[config.mk]
export PLATFORM = ihp-sg13g2
export DESIGN_NAME = addsub_seq_ctrl
export DESIGN_NICKNAME = d
export VERILOG_FILES = /design/src/rtl/addsub_pkg.sv /design/src/rtl/addsub_nibble.sv /design/src/rtl/addsub_seq_ctrl.sv
export SDC_FILE = /design/constraint.sdc
export NUM_CORES = 1
export LEC_CHECK = 0
export BUFFER_PORTS_ARGS = -buffer_cell sg13g2_buf_4
export CAP_MARGIN = 20
export CORE_ASPECT_RATIO = 0.5
export CORE_MARGIN = 20
export CORE_UTILIZATION = 55
export CTS_CLUSTER_SIZE = 7
export DETAILED_ROUTE_END_ITERATION = 8
export HOLD_SLACK_MARGIN = 0.02
export PLACE_DENSITY = 0.91
export SLEW_MARGIN = 20
export SYNTH_ARGS = -nofsm -noshare
export SYNTH_HDL_FRONTEND = slang
export SYNTH_HIERARCHICAL = 1
export SYNTH_SLANG_ARGS = --single-unit
[constraint.sdc]
create_clock -name clk -period 2.27 [get_ports clk]
set_input_delay 0.227 -clock clk [delete_from_list [all_inputs] [get_ports clk]]
set_output_delay 0.227 -clock clk [all_outputs]
set_load 0.01 [all_outputs]
[src/rtl/addsub_pkg.sv]
// Shared definitions for the nibble-serial add/subtract controller:
// FSM state encoding, operation encoding and index sizing helper.
package addsub_pkg;

    typedef enum logic [1:0] {
        S_IDLE = 2'd0,
        S_RUN  = 2'd1,
        S_DONE = 2'd2
    } state_e;

    localparam logic OP_ADD = 1'b0;
    localparam logic OP_SUB = 1'b1;

    // A single-nibble datapath still needs a 1-bit index register.
    function automatic int idx_width(input int nibbles);
        return (nibbles > 1) ? $clog2(nibbles) : 1;
    endfunction

endpackage

[src/rtl/addsub_nibble.sv]
// Combinational 4-bit add/subtract slice; subtraction inverts b and relies
// on the caller feeding the +1 through cin on the first nibble.
module addsub_nibble (
    input  logic [3:0] a,
    input  logic [3:0] b,
    input  logic       cin,
    input  logic       sub,
    output logic [3:0] sum,
    output logic       cout
);

    logic [3:0] b_eff_s;
    logic [4:0] total_s;

    // One's-complement b for subtract, then a plain 4-bit add with carry-in.
    always_comb begin
        b_eff_s = sub ? ~b : b;
        total_s = {1'b0, a} + {1'b0, b_eff_s} + {4'b0000, cin};
        sum     = total_s[3:0];
        cout    = total_s[4];
    end

endmodule

[src/rtl/addsub_seq_ctrl.sv]
// Sequential W-bit add/subtract: one 4-bit slice is reused for NIBBLES cycles,
// LS nibble first, with the inter-nibble carry held in a register.
module addsub_seq_ctrl
    import addsub_pkg::*;
#(
    parameter int NIBBLES = 4
) (
    input  logic                 clk,
    input  logic                 rst_n,
    input  logic                 start,
    input  logic                 op,
    input  logic [4*NIBBLES-1:0] a,
    input  logic [4*NIBBLES-1:0] b,
    output logic                 busy,
    output logic                 done,
    output logic [4*NIBBLES-1:0] result,
    output logic                 cout,
    output logic                 ovf
);

    localparam int W     = 4 * NIBBLES;
    localparam int IDX_W = idx_width(NIBBLES);
    localparam logic [IDX_W-1:0] LAST_IDX = IDX_W'(NIBBLES - 1);

    state_e           state_q, state_d;
    logic [IDX_W-1:0] idx_q, idx_d;
    logic             carry_q, carry_d;
    logic [W-1:0]     a_q, a_d, b_q, b_d;
    logic             op_q, op_d;
    logic [W-1:0]     result_q, result_d;
    logic             cout_q, cout_d;
    logic             ovf_q, ovf_d;
    logic             busy_q, busy_d;
    logic             done_q, done_d;

    logic             accept_s;
    logic [3:0]       nib_a_s, nib_b_s, nib_sum_s;
    logic             nib_cout_s;

    assign nib_a_s = a_q[{idx_q, 2'b00} +: 4];
    assign nib_b_s = b_q[{idx_q, 2'b00} +: 4];

    addsub_nibble u_nibble (
        .a    (nib_a_s),
        .b    (nib_b_s),
        .cin  (carry_q),
        .sub  (op_q),
        .sum  (nib_sum_s),
        .cout (nib_cout_s)
    );

    // Next-state, operand capture, per-nibble result update and flag generation.
    always_comb begin
        state_d  = state_q;
        idx_d    = idx_q;
        carry_d  = carry_q;
        a_d      = a_q;
        b_d      = b_q;
        op_d     = op_q;
        result_d = result_q;
        cout_d   = cout_q;
        ovf_d    = ovf_q;

        accept_s = start && ((state_q == S_IDLE) || (state_q == S_DONE));

        // Carry starts at op so subtract becomes a + ~b + 1.
        if (accept_s) begin
            a_d     = a;
            b_d     = b;
            op_d    = op;
            idx_d   = '0;
            carry_d = op;
        end else begin
            a_d     = a_q;
        end

        case (state_q)
            S_IDLE: begin
                if (start) begin
                    state_d = S_RUN;
                end else begin
                    state_d = S_IDLE;
                end
            end
            S_RUN: begin
                result_d[{idx_q, 2'b00} +: 4] = nib_sum_s;
                carry_d = nib_cout_s;
                if (idx_q == LAST_IDX) begin
                    state_d = S_DONE;
                    cout_d  = nib_cout_s ^ op_q;
                    ovf_d   = (a_q[W-1] == (b_q[W-1] ^ op_q)) && (nib_sum_s[3] != a_q[W-1]);
                end else begin
                    state_d = S_RUN;
                    idx_d   = idx_q + IDX_W'(1);
                end
            end
            S_DONE: begin
                if (start) begin
                    state_d = S_RUN;
                end else begin
                    state_d = S_IDLE;
                end
            end
            default: begin
                state_d = S_IDLE;
            end
        endcase

        busy_d = (state_d == S_RUN);
        done_d = (state_d == S_DONE);
    end

    // State, datapath and output registers.
    always_ff @(posedge clk or negedge rst_n) begin
        if (!rst_n) begin
            state_q  <= S_IDLE;
            idx_q    <= '0;
            carry_q  <= 1'b0;
            a_q      <= '0;
            b_q      <= '0;
            op_q     <= OP_ADD;
            result_q <= '0;
            cout_q   <= 1'b0;
            ovf_q    <= 1'b0;
            busy_q   <= 1'b0;
            done_q   <= 1'b0;
        end else begin
            state_q  <= state_d;
            idx_q    <= idx_d;
            carry_q  <= carry_d;
            a_q      <= a_d;
            b_q      <= b_d;
            op_q     <= op_d;
            result_q <= result_d;
            cout_q   <= cout_d;
            ovf_q    <= ovf_d;
            busy_q   <= busy_d;
            done_q   <= done_d;
        end
    end

    assign busy   = busy_q;
    assign done   = done_q;
    assign result = result_q;
    assign cout   = cout_q;
    assign ovf    = ovf_q;

endmodule

[ihp-sg13g2_excerpts/config.mk]
# Some lines of ihp-sg13g2/config.mk
# The design's config.mk overrides what is set with ?=.
export DONT_USE_CELLS += \
sg13g2_lgcp_1 \
sg13g2_sighold \
sg13g2_slgcp_1 \
sg13g2_dfrbp_2
export CORE_MARGIN ?= 17.5
export PLACE_DENSITY ?= 0.65
export MIN_ROUTING_LAYER    ?= Metal2
export MAX_ROUTING_LAYER    ?= Metal5
[ihp-sg13g2_excerpts/tech.lef]
# Some lines of ihp-sg13g2/lef/sg13g2_tech.lef
LAYER Metal2
  TYPE ROUTING ;
  DIRECTION VERTICAL ;
  PITCH 0.48 ;
  WIDTH 0.20 ;
END Metal2
LAYER Metal3
  TYPE ROUTING ;
  DIRECTION HORIZONTAL ;
  PITCH 0.42 ;
  WIDTH 0.20 ;
END Metal3
LAYER Metal4
  TYPE ROUTING ;
  DIRECTION VERTICAL ;
  PITCH 0.48 ;
  WIDTH 0.20 ;
END Metal4
LAYER Metal5
  TYPE ROUTING ;
  DIRECTION HORIZONTAL ;
  PITCH 0.42 ;
  WIDTH 0.20 ;
END Metal5
# Some lines of ihp-sg13g2/lef/sg13g2_stdcell.lef
SITE CoreSite
  CLASS CORE ;
  SIZE 0.48 BY 3.78 ;
END CoreSite
[ihp-sg13g2_excerpts/setRC.tcl]
# Some lines of ihp-sg13g2/setRC.tcl
# kohm/um and pF/um, for estimates until the routed wires are extracted.
set_layer_rc -layer Metal2 -resistance 2.53519E-03 -capacitance 1.69121E-04
set_layer_rc -layer Metal3 -resistance 1.54329E-03 -capacitance 1.82832E-04
set_layer_rc -layer Metal4 -resistance 6.31424E-04 -capacitance 1.66454E-04
set_layer_rc -layer Metal5 -resistance 6.84051E-04 -capacitance 8.57431E-05
set_wire_rc -signal -resistance 2.07259E-03 -capacitance 1.73072E-04
set_wire_rc -clock -resistance 2.48603E-03 -capacitance 1.44812E-04
[ihp-sg13g2_excerpts/cells.lib]
/* Parts of the Liberty data used for synthesis and timing (excerpt, values as in the source).
   Cells: for some kinds of gate, the type with the most instances after synthesis of run 1. Some
   cells of the worst setup path after layout of run 1 are included. Some of that path's arcs have
   their delay table, in full. Everything else is left out. */
/* ihp-sg13g2/lib/sg13g2_stdcell_typ_1p20V_25C.lib */
library (sg13g2_stdcell_typ_1p20V_25C) {
  delay_model : table_lookup;
  capacitive_load_unit (1,pf);
  leakage_power_unit : "1pW";
  time_unit : "1ns";
  voltage_unit : "1V";
  nom_temperature : 25;
  nom_voltage : 1.2;
  operating_conditions (sg13g2_stdcell_typ_1p20V_25C) {
    process : 1;
    temperature : 25;
    voltage : 1.2;
  }
  lu_table_template (TIMING_DELAY_7x7ds1) {
    variable_1 : input_net_transition;
    variable_2 : total_output_net_capacitance;
  }
  cell (sg13g2_a21oi_1) {
    area : 9.072;
    cell_leakage_power : 114.477;
    pin (Y) {
      direction : "output";
      function : "!((A1*A2)+B1)";
    }
    pin (A1) {
      direction : "input";
      capacitance : 0.00301392;
    }
    pin (A2) {
      direction : "input";
      capacitance : 0.00304949;
    }
    pin (B1) {
      direction : "input";
      capacitance : 0.00287829;
    }
  }
  cell (sg13g2_dfrbpq_1) {
    area : 48.9888;
    cell_leakage_power : 510.516;
    pin (Q) {
      direction : "output";
      function : "IQ";
    }
    pin (CLK) {
      direction : "input";
      capacitance : 0.00276968;
    }
    pin (D) {
      direction : "input";
      capacitance : 0.00141962;
    }
    pin (RESET_B) {
      direction : "input";
      capacitance : 0.00508666;
    }
    ff (IQ,IQN) {
      clear : "RESET_B'";
      clocked_on : "CLK";
      next_state : "D";
    }
  }
  cell (sg13g2_mux2_1) {
    area : 18.144;
    cell_leakage_power : 246.339;
    pin (X) {
      direction : "output";
      function : "(!S*A0)+(S*A1)";
      timing () {
        related_pin : "A1";
        timing_sense : positive_unate;
        timing_type : combinational;
        cell_rise (TIMING_DELAY_7x7ds1) {
          index_1 ("0.0186, 0.0966, 0.174, 0.3294, 0.6408, 1.263, 2.5074");
          index_2 ("0.001, 0.0234, 0.039, 0.0648, 0.108, 0.18, 0.3");
          values ( \
            "0.0739772, 0.147182, 0.190821, 0.262339, 0.381917, 0.58114, 0.91278", \
            "0.10688, 0.181721, 0.225516, 0.297168, 0.416751, 0.61599, 0.948034", \
            "0.128941, 0.206308, 0.25024, 0.32202, 0.441679, 0.640791, 0.972701", \
            "0.160148, 0.242939, 0.28699, 0.358847, 0.478802, 0.678058, 1.00997", \
            "0.203497, 0.297555, 0.341776, 0.413615, 0.533619, 0.732956, 1.0646", \
            "0.258935, 0.371554, 0.417337, 0.490087, 0.608886, 0.808814, 1.13903", \
            "0.327581, 0.465905, 0.518083, 0.59248, 0.712915, 0.912528, 1.24421" \
          );
        }
      }
    }
    pin (A0) {
      direction : "input";
      capacitance : 0.00278055;
    }
    pin (A1) {
      direction : "input";
      capacitance : 0.00288461;
    }
    pin (S) {
      direction : "input";
      capacitance : 0.00505031;
    }
  }
  cell (sg13g2_nand3b_1) {
    area : 12.7008;
    pin (Y) {
      direction : "output";
      function : "!(!A_N*B*C)";
      timing () {
        related_pin : "B";
        timing_sense : negative_unate;
        timing_type : combinational;
        cell_rise (TIMING_DELAY_7x7ds1) {
          index_1 ("0.0186, 0.0966, 0.174, 0.3294, 0.6408, 1.263, 2.5074");
          index_2 ("0.001, 0.0234, 0.039, 0.0648, 0.108, 0.18, 0.3");
          values ( \
            "0.0291764, 0.0932452, 0.136665, 0.2082, 0.327877, 0.527546, 0.859472", \
            "0.0570372, 0.136611, 0.18119, 0.253037, 0.37277, 0.5721, 0.904621", \
            "0.0722879, 0.171515, 0.220624, 0.294848, 0.414928, 0.614086, 0.946228", \
            "0.0925, 0.226642, 0.287743, 0.373425, 0.500811, 0.702557, 1.0348", \
            "0.117382, 0.306837, 0.388956, 0.500336, 0.652941, 0.873202, 1.2139", \
            "0.144117, 0.41038, 0.527797, 0.677264, 0.881073, 1.15463, 1.54008", \
            "0.166797, 0.536431, 0.704787, 0.923853, 1.20581, 1.57587, 2.06706" \
          );
        }
      }
    }
    pin (A_N) {
      direction : "input";
      capacitance : 0.00222256;
    }
    pin (B) {
      direction : "input";
      capacitance : 0.00297309;
    }
    pin (C) {
      direction : "input";
      capacitance : 0.00298984;
    }
  }
  cell (sg13g2_o21ai_1) {
    area : 9.072;
    cell_leakage_power : 126.64;
    pin (Y) {
      direction : "output";
      function : "!((A1+A2)*B1)";
    }
    pin (A1) {
      direction : "input";
      capacitance : 0.00337155;
    }
    pin (A2) {
      direction : "input";
      capacitance : 0.0033406;
    }
    pin (B1) {
      direction : "input";
      capacitance : 0.00320963;
    }
  }
  cell (sg13g2_xnor2_1) {
    area : 14.5152;
    cell_leakage_power : 194.767;
    pin (Y) {
      direction : "output";
      function : "!(A^B)";
    }
    pin (A) {
      direction : "input";
      capacitance : 0.00562179;
    }
    pin (B) {
      direction : "input";
      capacitance : 0.00508831;
    }
  }
}
## Use of the excerpt's cells after synthesis of run 1

Instances and area:

| library cell | number | total area (um^2) |
|---|---|---|
| dfrbpq_1 | 56 | 2743.4 |
| mux2_1 | 54 | 979.8 |
| xnor2_1 | 8 | 116.1 |
| o21ai_1 | 8 | 72.6 |
| a21oi_1 | 6 | 54.4 |
| nand3b_1 | 1 | 12.7 |
| types not in the excerpt (20) | 60 | 860.0 |
| total | 193 | 4839.0 |

## Worst setup path after layout of run 1, arc by arc

With extracted wires. A load is pins plus wire; the timer also models wire resistance, so a delay can differ from the table's value at that load.

- Path type: reg-to-reg
- Clock arrival at the launching flip-flop: 0.2324 ns

Arcs:

| library cell | arc | edge in and out | wire delay to the input (ns) | input transition (ns) | output load (pF) | cell delay (ns) | output arrival (ns) |
|---|---|---|---|---|---|---|---|
| dfrbpq_1 | CLK -> Q | rise -> rise | 0.0000 | 0.0478 | 0.0496 | 0.3082 | 0.5406 |
| mux4_1 | S0 -> X | rise -> fall | 0.0008 | 0.2055 | 0.0329 | 0.3717 | 0.9131 |
| a21oi_1 | B1 -> Y | fall -> rise | 0.0006 | 0.1268 | 0.0069 | 0.1167 | 1.0305 |
| a22oi_1 | B1 -> Y | rise -> fall | 0.0001 | 0.0956 | 0.0074 | 0.0945 | 1.1251 |
| o21ai_1 | A2 -> Y | fall -> rise | 0.0001 | 0.0717 | 0.0054 | 0.1100 | 1.2352 |
| buf_2 | A -> X | rise -> rise | 0.0001 | 0.0931 | 0.0218 | 0.1240 | 1.3592 |
| buf_2 | A -> X | rise -> rise | 0.0003 | 0.0560 | 0.0163 | 0.0975 | 1.4570 |
| nand3_1 | C -> Y | rise -> fall | 0.0001 | 0.0443 | 0.0040 | 0.0842 | 1.5413 |
| nand3b_1 | B -> Y | fall -> rise | 0.0000 | 0.0717 | 0.0070 | 0.0680 | 1.6093 |
| xnor2_1 | B -> Y | rise -> rise | 0.0001 | 0.0541 | 0.0251 | 0.2061 | 1.8156 |
| nor2b_1 | B_N -> Y | rise -> rise | 0.0002 | 0.2290 | 0.0040 | 0.1553 | 1.9710 |
| mux2_1 | A0 -> X | rise -> rise | 0.0000 | 0.0590 | 0.0034 | 0.1035 | 2.0745 |
| mux2_1 | A1 -> X | rise -> rise | 0.0000 | 0.0349 | 0.0028 | 0.0867 | 2.1612 |

- Data arrival time: 2.1612 ns
- Required time: 2.3891 ns
- Path slack: 0.2279 ns

==> results of run 1 <==
-- routing by layer --
metal,routed length [µm],track usage (%)
Metal5,0,0
Metal4,157,0.0766
Metal3,3820,10.5
Metal2,4280,15.3
-- placed cells by master (no fill, tap or decap), drive strengths merged --
cell type	n
a21o	3
a21oi	6
a22oi	1
and2	3
and3	1
buf	86
dfrbpq	56
inv	5
mux2	54
mux4	8
nand2	6
nand2b	5
nand3	3
nand3b	1
nor2	2
nor2b	5
nor3	5
o21ai	8
or2	1
xnor2	8
xor2	5
-- worst reg2reg max path, stage by stage, from the launching register on --
cell and delay [ps]:
sg13g2_dfrbpq_1 310, sg13g2_mux4_1 370, sg13g2_a21oi_1 120, sg13g2_a22oi_1 90
sg13g2_o21ai_1 110, sg13g2_buf_2 120, sg13g2_buf_2 100, sg13g2_nand3_1 80
sg13g2_nand3b_1 70, sg13g2_xnor2_1 210, sg13g2_nor2b_1 160, sg13g2_mux2_1 100
sg13g2_mux2_1 90
-- sequential cells by signal, summed over array words and instances, names as in the netlist --
| name | flops |
|---|---|
| a_q | 16 |
| b_q | 16 |
| carry_q | 1 |
| cout | 1 |
| done | 1 |
| idx_q | 2 |
| op_q | 1 |
| ovf | 1 |
| result | 16 |
| state_q | 1 |
-- final cells by class --
class | count | area (µm²) | share of cell area, %
Clock buffer | 9 | 131 | 2.24
Inverter | 5 | 27.2 | 0.467
Sequential cell | 56 | 2740 | 47.1
Timing Repair Buffer | 77 | 962 | 16.5
Multi-Input combinational cell | 125 | 1960 | 33.7
-- cells by family after synthesis --
kind of cell	Yosys count	share of synthesized area, %
simple gates	32	6.49
compound gates	18	3.64
xor+xnor	13	3.90
buf+inv	12	2.74
flops	56	56.7
mux	62	26.5
-- through the flow --
step	instances	hold slack (ps)
final	272	180
after global routing	272	157
after CTS	270	174
after detailed placement	261	311
after global placement	261	310
after floorplan	193	299
-- worst paths after layout --
| kind | endpoint | slack [ps] | depth (start not counted) | startpoint |
|---|---|---|---|---|
| setup / recovery | ovf$_DFFE_PN0P_ | 230 | 12 | idx_q[1]$_DFF_PN0_ |
| hold / removal | a_q[7]$_DFFE_PN0P_ | 180 | 2 | a[7] |
| setup reg to reg | ovf$_DFFE_PN0P_ | 230 | 12 | idx_q[1]$_DFF_PN0_ |
| hold reg to reg | a_q[3]$_DFFE_PN0P_ | 320 | 1 | a_q[3]$_DFFE_PN0P_ |
| max in group asynchronous | b_q[14]$_DFFE_PN0P_ | 1350 | 4 | rst_n |
| min in group asynchronous | result[9]$_DFFE_PN0P_ | 360 | 2 | rst_n |
==> impl_metrics.tcl, run 1 <==
set metrics [dict create \
    outcome "finished clean" \
    final.setup_skew_ps 8.45 \
    area_share_of_the_largest_cell_type_after_synthesis_pct 56.7 \
    cp_slowest_cell "sg13g2_mux4_1" \
    ys_seq_area_share_pct 56.7 \
    via_per_instance_ratio 6.23 \
    via_count_of_the_first_global_routing_pass 1853 \
    antenna_cells 0 \
    average_instance_area_after_synthesis_um2 25.1 \
    finalCriticalPeriod_ps 2040 \
    num_io_pins 56 \
    crit_arrival_ps 2160 \
    mappedNetlistArea_mm2 0.00484 \
    worstHoldPathType "input port to flop" \
    placement_setup_slack_ps 151 \
    cts-htree-levels 3 \
    port_buffers 55 \
    numCtsBuffers 9 \
    clock_tree.buffer_depth 2 \
    placementRows 16 \
    timing.max_cap.violations 0 \
    clock_latency_ps 240 \
    mappedNetlistNets 229 \
    setup.worst_path.start_class "flop" \
    timing.final.crit_share_pct 90.0 \
    slew_violations 0 \
    vertical_die_dimension_um 106 \
    cts_setup_buffers 0 \
    antenna_found_initial 0 \
    synth_warnings 4 \
    synth_cell_types 26 \
    hold_violations 0 \
    detailroute.via_count 1695 \
    cts-hold-fix-buffers 0 \
    critPathTopFamily "multiplexers" \
    worst-endpoint-required_ps 2390 \
    synthesis.instances 193 \
    grt_remaining_overflow 0 \
    setup_slack_ps 228 \
    detail-route-antenna-nets 0 \
    synth.area.top_cells "sg13g2_dfrbpq_1, sg13g2_mux2_1, sg13g2_mux4_1, sg13g2_xnor2_1, sg13g2_o21ai_1" \
    die_width_um 173 \
    drc 0 \
    cts_tree "built" \
    final_design_area_no_fill_mm2 0.00583 \
    detail_route.wl_per_cell_um 30.4 \
    top_cell_type_by_total_area_after_synthesis "sg13g2_dfrbpq_1" \
    detailedRoute.firstPassIterationCount 4 \
    worstPathCellList "mux4_1 -> a21oi_1 -> a22oi_1 -> o21ai_1 -> buf_2 -> buf_2 -> nand3_1 -> nand3b_1 -> xnor2_1 -> nor2b_1 -> mux2_1 -> mux2_1" \
    layout-drive-gt1-share_pct 26.1 \
    clkSlewWorstSetupHoldPaths_ps 50 \
    synthTopCellsByCount "sg13g2_dfrbpq_1, sg13g2_mux2_1, sg13g2_mux4_1, sg13g2_o21ai_1, sg13g2_xnor2_1" \
    finalSetupTns_ps 0 \
    fin_util_pct 72.7 \
    synth_seq_cells 56 \
    crit_path_kind "flop to flop" \
    report.final.setup_viol 0 \
    design.die.area_mm2 0.0184 \
    cts_root_buffer "sg13g2_buf_4" \
    num-nets-final 310 \
    routed_wl_mm 8.26 \
    worstPathBufferInverterCount 2 \
    detailed_placement_wirelength_estimate_mm 6.69 \
    cts_resized 0 \
    cp_peak_stage_delay_ps 370 \
    fillers 307 \
    synth_most_common_cell "sg13g2_dfrbpq_1" \
    synthFlopType "sg13g2_dfrbpq_1" \
    finalWeightedCongestion 0.525 \
    coreArea_mm2 0.00801 \
    timing.critical_path.fanout_max 7 \
    wire_length_of_the_first_global_routing_pass_mm 12.8 \
    initial_utilization_pct 60.4 \
    grt_usage_pct 6.33 \
    grt_max_degree 9 \
    slew_headroom_pct 85.8 \
    tap_cells 0 \
    grt_setup_unrepaired "false" \
    area.growth.synth_to_final_pct 20.4 \
    first_iter_violations 96 \
    worstSetupEndpointType "flop" \
    max_slew.worst_pin.slew_ps 355 \
    clock_sink_count 56 \
    drv_fanout 0 \
    achievable-frequency_mhz 490 \
    detailed_place.area_mm2 0.00568 \
]
Power of run 1 is left out: the tool's default activity adds up to more than one toggle a clock period on the data nets, which glitch-free logic cannot reach.
==> run 2: changes to the inputs <==
SLEW_MARGIN = unset   (was 20)
SYNTH_HIERARCHICAL = unset   (was 1)
==> run 2 against run 1 <==
  * Setup slack better by 13 ps
  * Sequential share of layout area is 1.7 points lower
  * Count of clock-buffer cells in the layout stayed put
  * Global-route usage is 0.16 points higher
  * Highest routed layer unchanged
  * Register-to-register slack hardly changed
  * Area after synthesis is 5.3% higher
  * Clock skew hardly changed
  * Critical path depth is 3 lower
  * Via count is 17% higher
  * Final cell count is 14% higher
==> impl_metrics.tcl, run 2 <==
set metrics [dict create \
    grt_remaining_overflow 0 \
    detail-route-antenna-nets 0 \
    initial_utilization_pct 58.4 \
    achievable-frequency_mhz 493 \
    finalSetupTns_ps 0 \
    finalCriticalPeriod_ps 2030 \
    synthesis.instances 235 \
    finalWeightedCongestion 0.524 \
    detailedRoute.firstPassIterationCount 4 \
    die_width_um 176 \
    final.setup_skew_ps 8.84 \
    most_frequent_standard_cell_in_the_layout_excluding_fill_and_tap_cells "sg13g2_buf_4" \
    max_slew.worst_pin.slew_ps 470 \
    clkSlewWorstSetupHoldPaths_ps 50 \
    top_cell_type_by_total_area_after_synthesis "sg13g2_dfrbpq_1" \
    worstHoldPathType "input port to flop" \
    placementRows 17 \
    slew_violations 0 \
    synthTopCellsByCount "sg13g2_dfrbpq_1, sg13g2_mux2_1, sg13g2_nor2_1" \
    placement_setup_slack_ps 283 \
    cts_resized 0 \
    area.growth.synth_to_final_pct 18.6 \
    antenna_cells 0 \
    port_buffers 55 \
    drv_fanout 0 \
    detailed_placement_wirelength_estimate_mm 7.26 \
    detailroute.via_count 1986 \
    hold_violations 0 \
    grt_setup_unrepaired "false" \
    area_share_of_the_largest_cell_type_after_synthesis_pct 53.8 \
    wire_length_of_the_first_global_routing_pass_mm 14.2 \
    cts_tree "built" \
    coreArea_mm2 0.00873 \
    mappedNetlistNets 271 \
    routed_wl_mm 8.95 \
    setup_slack_ps 241 \
    rr_worst_depth 9 \
    cts-htree-levels 3 \
    cts_root_buffer "sg13g2_buf_4" \
    grt_usage_pct 6.49 \
    min_delay_path_depth 2 \
    mappedNetlistArea_mm2 0.00510 \
    tap_cells 0 \
    crit_arrival_ps 2150 \
    timing.final.crit_share_pct 89.4 \
    setup.worst_path.start_class "flop" \
    report.final.setup_viol 0 \
    via_per_instance_ratio 6.43 \
    synth_most_common_cell "sg13g2_dfrbpq_1" \
    synth_seq_cells 56 \
    design.die.area_mm2 0.0190 \
    grt_max_degree 9 \
    crit_path_kind "flop to flop" \
    num_io_pins 56 \
    clock_tree.buffer_depth 2 \
    clock_latency_ps 240 \
    vertical_die_dimension_um 108 \
    mostFrequentLayoutCells "sg13g2_buf_4, sg13g2_dfrbpq_1, sg13g2_mux2_1" \
    clock_sink_count 56 \
    worstSetupEndpointType "flop" \
    layout-drive-gt1-share_pct 22.3 \
    cts_setup_buffers 0 \
    num-nets-final 347 \
    antenna_found_initial 0 \
    outcome "finished clean" \
    worst-endpoint-required_ps 2390 \
    slew_headroom_pct 81.3 \
    numCtsBuffers 9 \
    synthFlopType "sg13g2_dfrbpq_1" \
    first_iter_violations 95 \
    drc 0 \
    synth_warnings 1 \
    cts-hold-fix-buffers 0 \
    synth_cell_types 33 \
    ys_seq_area_share_pct 53.8 \
    timing.max_cap.violations 0 \
    via_count_of_the_first_global_routing_pass 2158 \
    average_instance_area_after_synthesis_um2 21.7 \
    synth.area.top_cells "sg13g2_dfrbpq_1, sg13g2_mux2_1, sg13g2_mux4_1, sg13g2_o21ai_1, sg13g2_xnor2_1" \
    detail_route.wl_per_cell_um 28.9 \
    timing.critical_path.fanout_max 7 \
]
==> run 2: area by class of cell <==
class | instances | area (µm²)
Clock buffer | 9 | 131
Fill cell | 384 | 2680
Multi-Input combinational cell | 161 | 2180
Inverter | 6 | 32.7
Sequential cell | 56 | 2740
Timing Repair Buffer | 77 | 962
==> run 2: worst max-delay path, stage by stage (launching register included) <==
cell             delay (ps)
sg13g2_dfrbpq_1         330
sg13g2_buf_1            250
sg13g2_mux4_1           360
sg13g2_nor2b_1          210
sg13g2_nor2_1            70
sg13g2_a21o_1           130
sg13g2_or2_1            110
sg13g2_a221oi_1         200
sg13g2_nand2_2          110
sg13g2_mux2_1           130
==> run 2: metrics by stage <==
stage          util, %  hold slack (ps)  cells  area, µm²
3_5_place_dp      67.8              287    300       5910
5_1_grt           69.3              141    309       6050
6_report          69.3              169    309       6050
2_1_floorplan        -              288    235       5100
4_1_cts           69.3              156    309       6050
3_3_place_gp      67.8              276    300       5910
==> run 2: metal layers <==
| layer | share of wire [%] | GRT usage, % | routed length [µm] |
|---|---|---|---|
| Metal2 | 53 | 16.2 | 4700 |
| Metal3 | 45 | 10.4 | 4050 |
| Metal4 | 2.1 | 0 | 191 |
| Metal5 | 0 | 0 | 0 |
==> run 2: logic make-up after synthesis <==
logic type,synth area share [%]
compound gates,7.30
flops,53.8
simple gates,11.4
mux,20.9
buf+inv,3.45
xor+xnor,3.13
==> run 2: final timing paths <==
path                            slack (ps)                   from                     to
worst max-delay path                   240     idx_q[0]$_DFF_PN0_  result[3]$_DFFE_PN0P_
worst min register to register         300  result[6]$_DFFE_PN0P_  result[6]$_DFFE_PN0P_
min in group asynchronous              190                  rst_n     b_q[9]$_DFFE_PN0P_
worst max register to register         240     idx_q[0]$_DFF_PN0_  result[3]$_DFFE_PN0P_
max in group asynchronous             1370                  rst_n    a_q[10]$_DFFE_PN0P_
worst min-delay path                   170                  b[15]    b_q[15]$_DFFE_PN0P_
Power of run 2 is left out for the same reason.
==> run 3: changes to the inputs <==
CORE_UTILIZATION = 61   (was 55)
CTS_BUF_LIST = sg13g2_buf_8   (was unset)
PLACE_DENSITY = 0.95   (was 0.91)
clock period = 2.6 ns   (was 2.27 ns; I/O delays follow)
==> run 3 against run 2 <==
  * Final area increased by 1.2%
  * Wire length is 5.7% higher
  * Critical endpoint is now result[15]$_DFFE_PN0P_
  * Non-clock buffer count fell by 1
==> impl_metrics.tcl, run 3 (same netlist as run 2, synthesis figures left out) <==
set metrics [dict create \
    achievable-frequency_mhz 479 \
    crit_path_kind "flop to flop" \
    worstSetupEndpointType "flop" \
    hold_violations 0 \
    first_iter_violations 113 \
    rr_endpoint "result[15]$_DFFE_PN0P_" \
    grt_remaining_overflow 0 \
    num_io_pins 56 \
    report.final.setup_viol 0 \
    crit_arrival_ps 2140 \
    area.growth.synth_to_final_pct 20.0 \
    die_width_um 169 \
    worst-endpoint-required_ps 2660 \
    mostFrequentLayoutCells "sg13g2_dfrbpq_1, sg13g2_buf_4, sg13g2_mux2_1" \
    critical_path.startpoint "idx_q[0]$_DFF_PN0_" \
    detailed_placement_wirelength_estimate_mm 7.62 \
    layout-drive-gt1-share_pct 21.8 \
    max_slew.worst_pin.slew_ps 470 \
    num-nets-final 346 \
    layout.cells.non_filler 308 \
    drv_fanout 0 \
    wire_length_of_the_first_global_routing_pass_mm 14.9 \
    outcome "finished clean" \
    min_delay_path_depth 2 \
    cts_tree "built" \
    cts_setup_buffers 0 \
    port_buffers 55 \
    final.setup_skew_ps 3.42 \
    clock_tree.buffer_depth 2 \
    antenna_cells 0 \
    placementRows 16 \
    whs_endpoint "a_q[15]$_DFFE_PN0P_" \
    initial_utilization_pct 65.5 \
    slew_headroom_pct 81.3 \
    grt_setup_unrepaired "false" \
    cts-htree-levels 3 \
    timing.max_cap.violations 0 \
    finalSetupTns_ps 0 \
    timing.critical_path.fanout_max 8 \
    worstHoldPathType "input port to flop" \
    tap_cells 0 \
    grt_max_degree 9 \
    grt_usage_pct 7.59 \
    detail-route-antenna-nets 0 \
    timing.final.crit_share_pct 80.3 \
    antenna_found_initial 0 \
    design.die.area_mm2 0.0177 \
    detailedRoute.firstPassIterationCount 4 \
    finalCriticalPeriod_ps 2090 \
    drc 0 \
    most_frequent_standard_cell_in_the_layout_excluding_fill_and_tap_cells "sg13g2_dfrbpq_1" \
    via_count_of_the_first_global_routing_pass 2157 \
    detail_route.wl_per_cell_um 30.7 \
    cts_resized 0 \
    final_design_area_no_fill_mm2 0.00612 \
    cts-hold-fix-buffers 0 \
    vertical_die_dimension_um 105 \
    numCtsBuffers 9 \
    slew_violations 0 \
    cts_root_buffer "sg13g2_buf_8" \
    setup.worst_path.start_class "flop" \
    rr_worst_depth 9 \
    r2r_start "idx_q[0]$_DFF_PN0_" \
    clkSlewWorstSetupHoldPaths_ps 30 \
    clock_latency_ps 170 \
    numPlacedInstances 299 \
    clock_sink_count 56 \
    detailroute.via_count 2022 \
    via_per_instance_ratio 6.56 \
    detailed_place.area_mm2 0.00590 \
    fillers 296 \
    finalWeightedCongestion 0.541 \
    routed_wl_mm 9.46 \
    hold_start "a[15]" \
    ff2ff_setup_slack_ps 510 \
    coreArea_mm2 0.00778 \
]
run 3: cell count changes in the layout (fill, tap and decap cells not counted):
| cell | delta |
|---|---|
| sg13g2_buf_4 | -9 |
| sg13g2_buf_2 | -2 |
| sg13g2_buf_1 | +1 |
| sg13g2_buf_8 | +9 |
run 3: critical path: stages (launching register included):
cell	delay (ps)
sg13g2_dfrbpq_1	380
sg13g2_mux4_1	320
sg13g2_buf_1	150
sg13g2_nor2b_1	130
sg13g2_o21ai_1	140
sg13g2_a22oi_1	190
sg13g2_or2_1	200
sg13g2_a221oi_1	210
sg13g2_nand2_2	110
sg13g2_mux2_1	130
run 3: metrics by stage:
stage | util, % | hold slack (ps) | setup slack (ps)
floorplan | - | 288 | 947
global placement | 75.9 | 274 | 698
detailed placement | 75.9 | 279 | 584
CTS | 78.6 | 265 | 547
global route | 78.6 | 257 | 400
finish | 78.6 | 274 | 512
run 3: worst max path at each step:
stage	endpoint	slack, ps	cells after the start
floorplan	result[7]$_DFFE_PN0P_	950	11
global placement	result[15]$_DFFE_PN0P_	700	9
detailed placement	result[15]$_DFFE_PN0P_	580	9
CTS	result[15]$_DFFE_PN0P_	550	9
global route	result[11]$_DFFE_PN0P_	400	9
finish	result[15]$_DFFE_PN0P_	510	9
run 3: final cells by class:
type	count	area, µm²	share of cell area, %
clock buffer	9	212	3.47
sequential	56	2740	44.9
timing repair buffer	76	951	15.5
inverter	6	32.7	0.534
multi-input combinational	161	2180	35.6
run 3: routing by layer:
layer   share of wire, %  routed length, µm  vias up  track usage, %
Metal5              0.20                 19        -               0
Metal3                43               4080       72            11.4
Metal2                52               4940      902            20.0
Metal1                 -                  -     1045               -
Metal4               4.4                420        3           0.159
Power of run 3 is left out for the same reason.
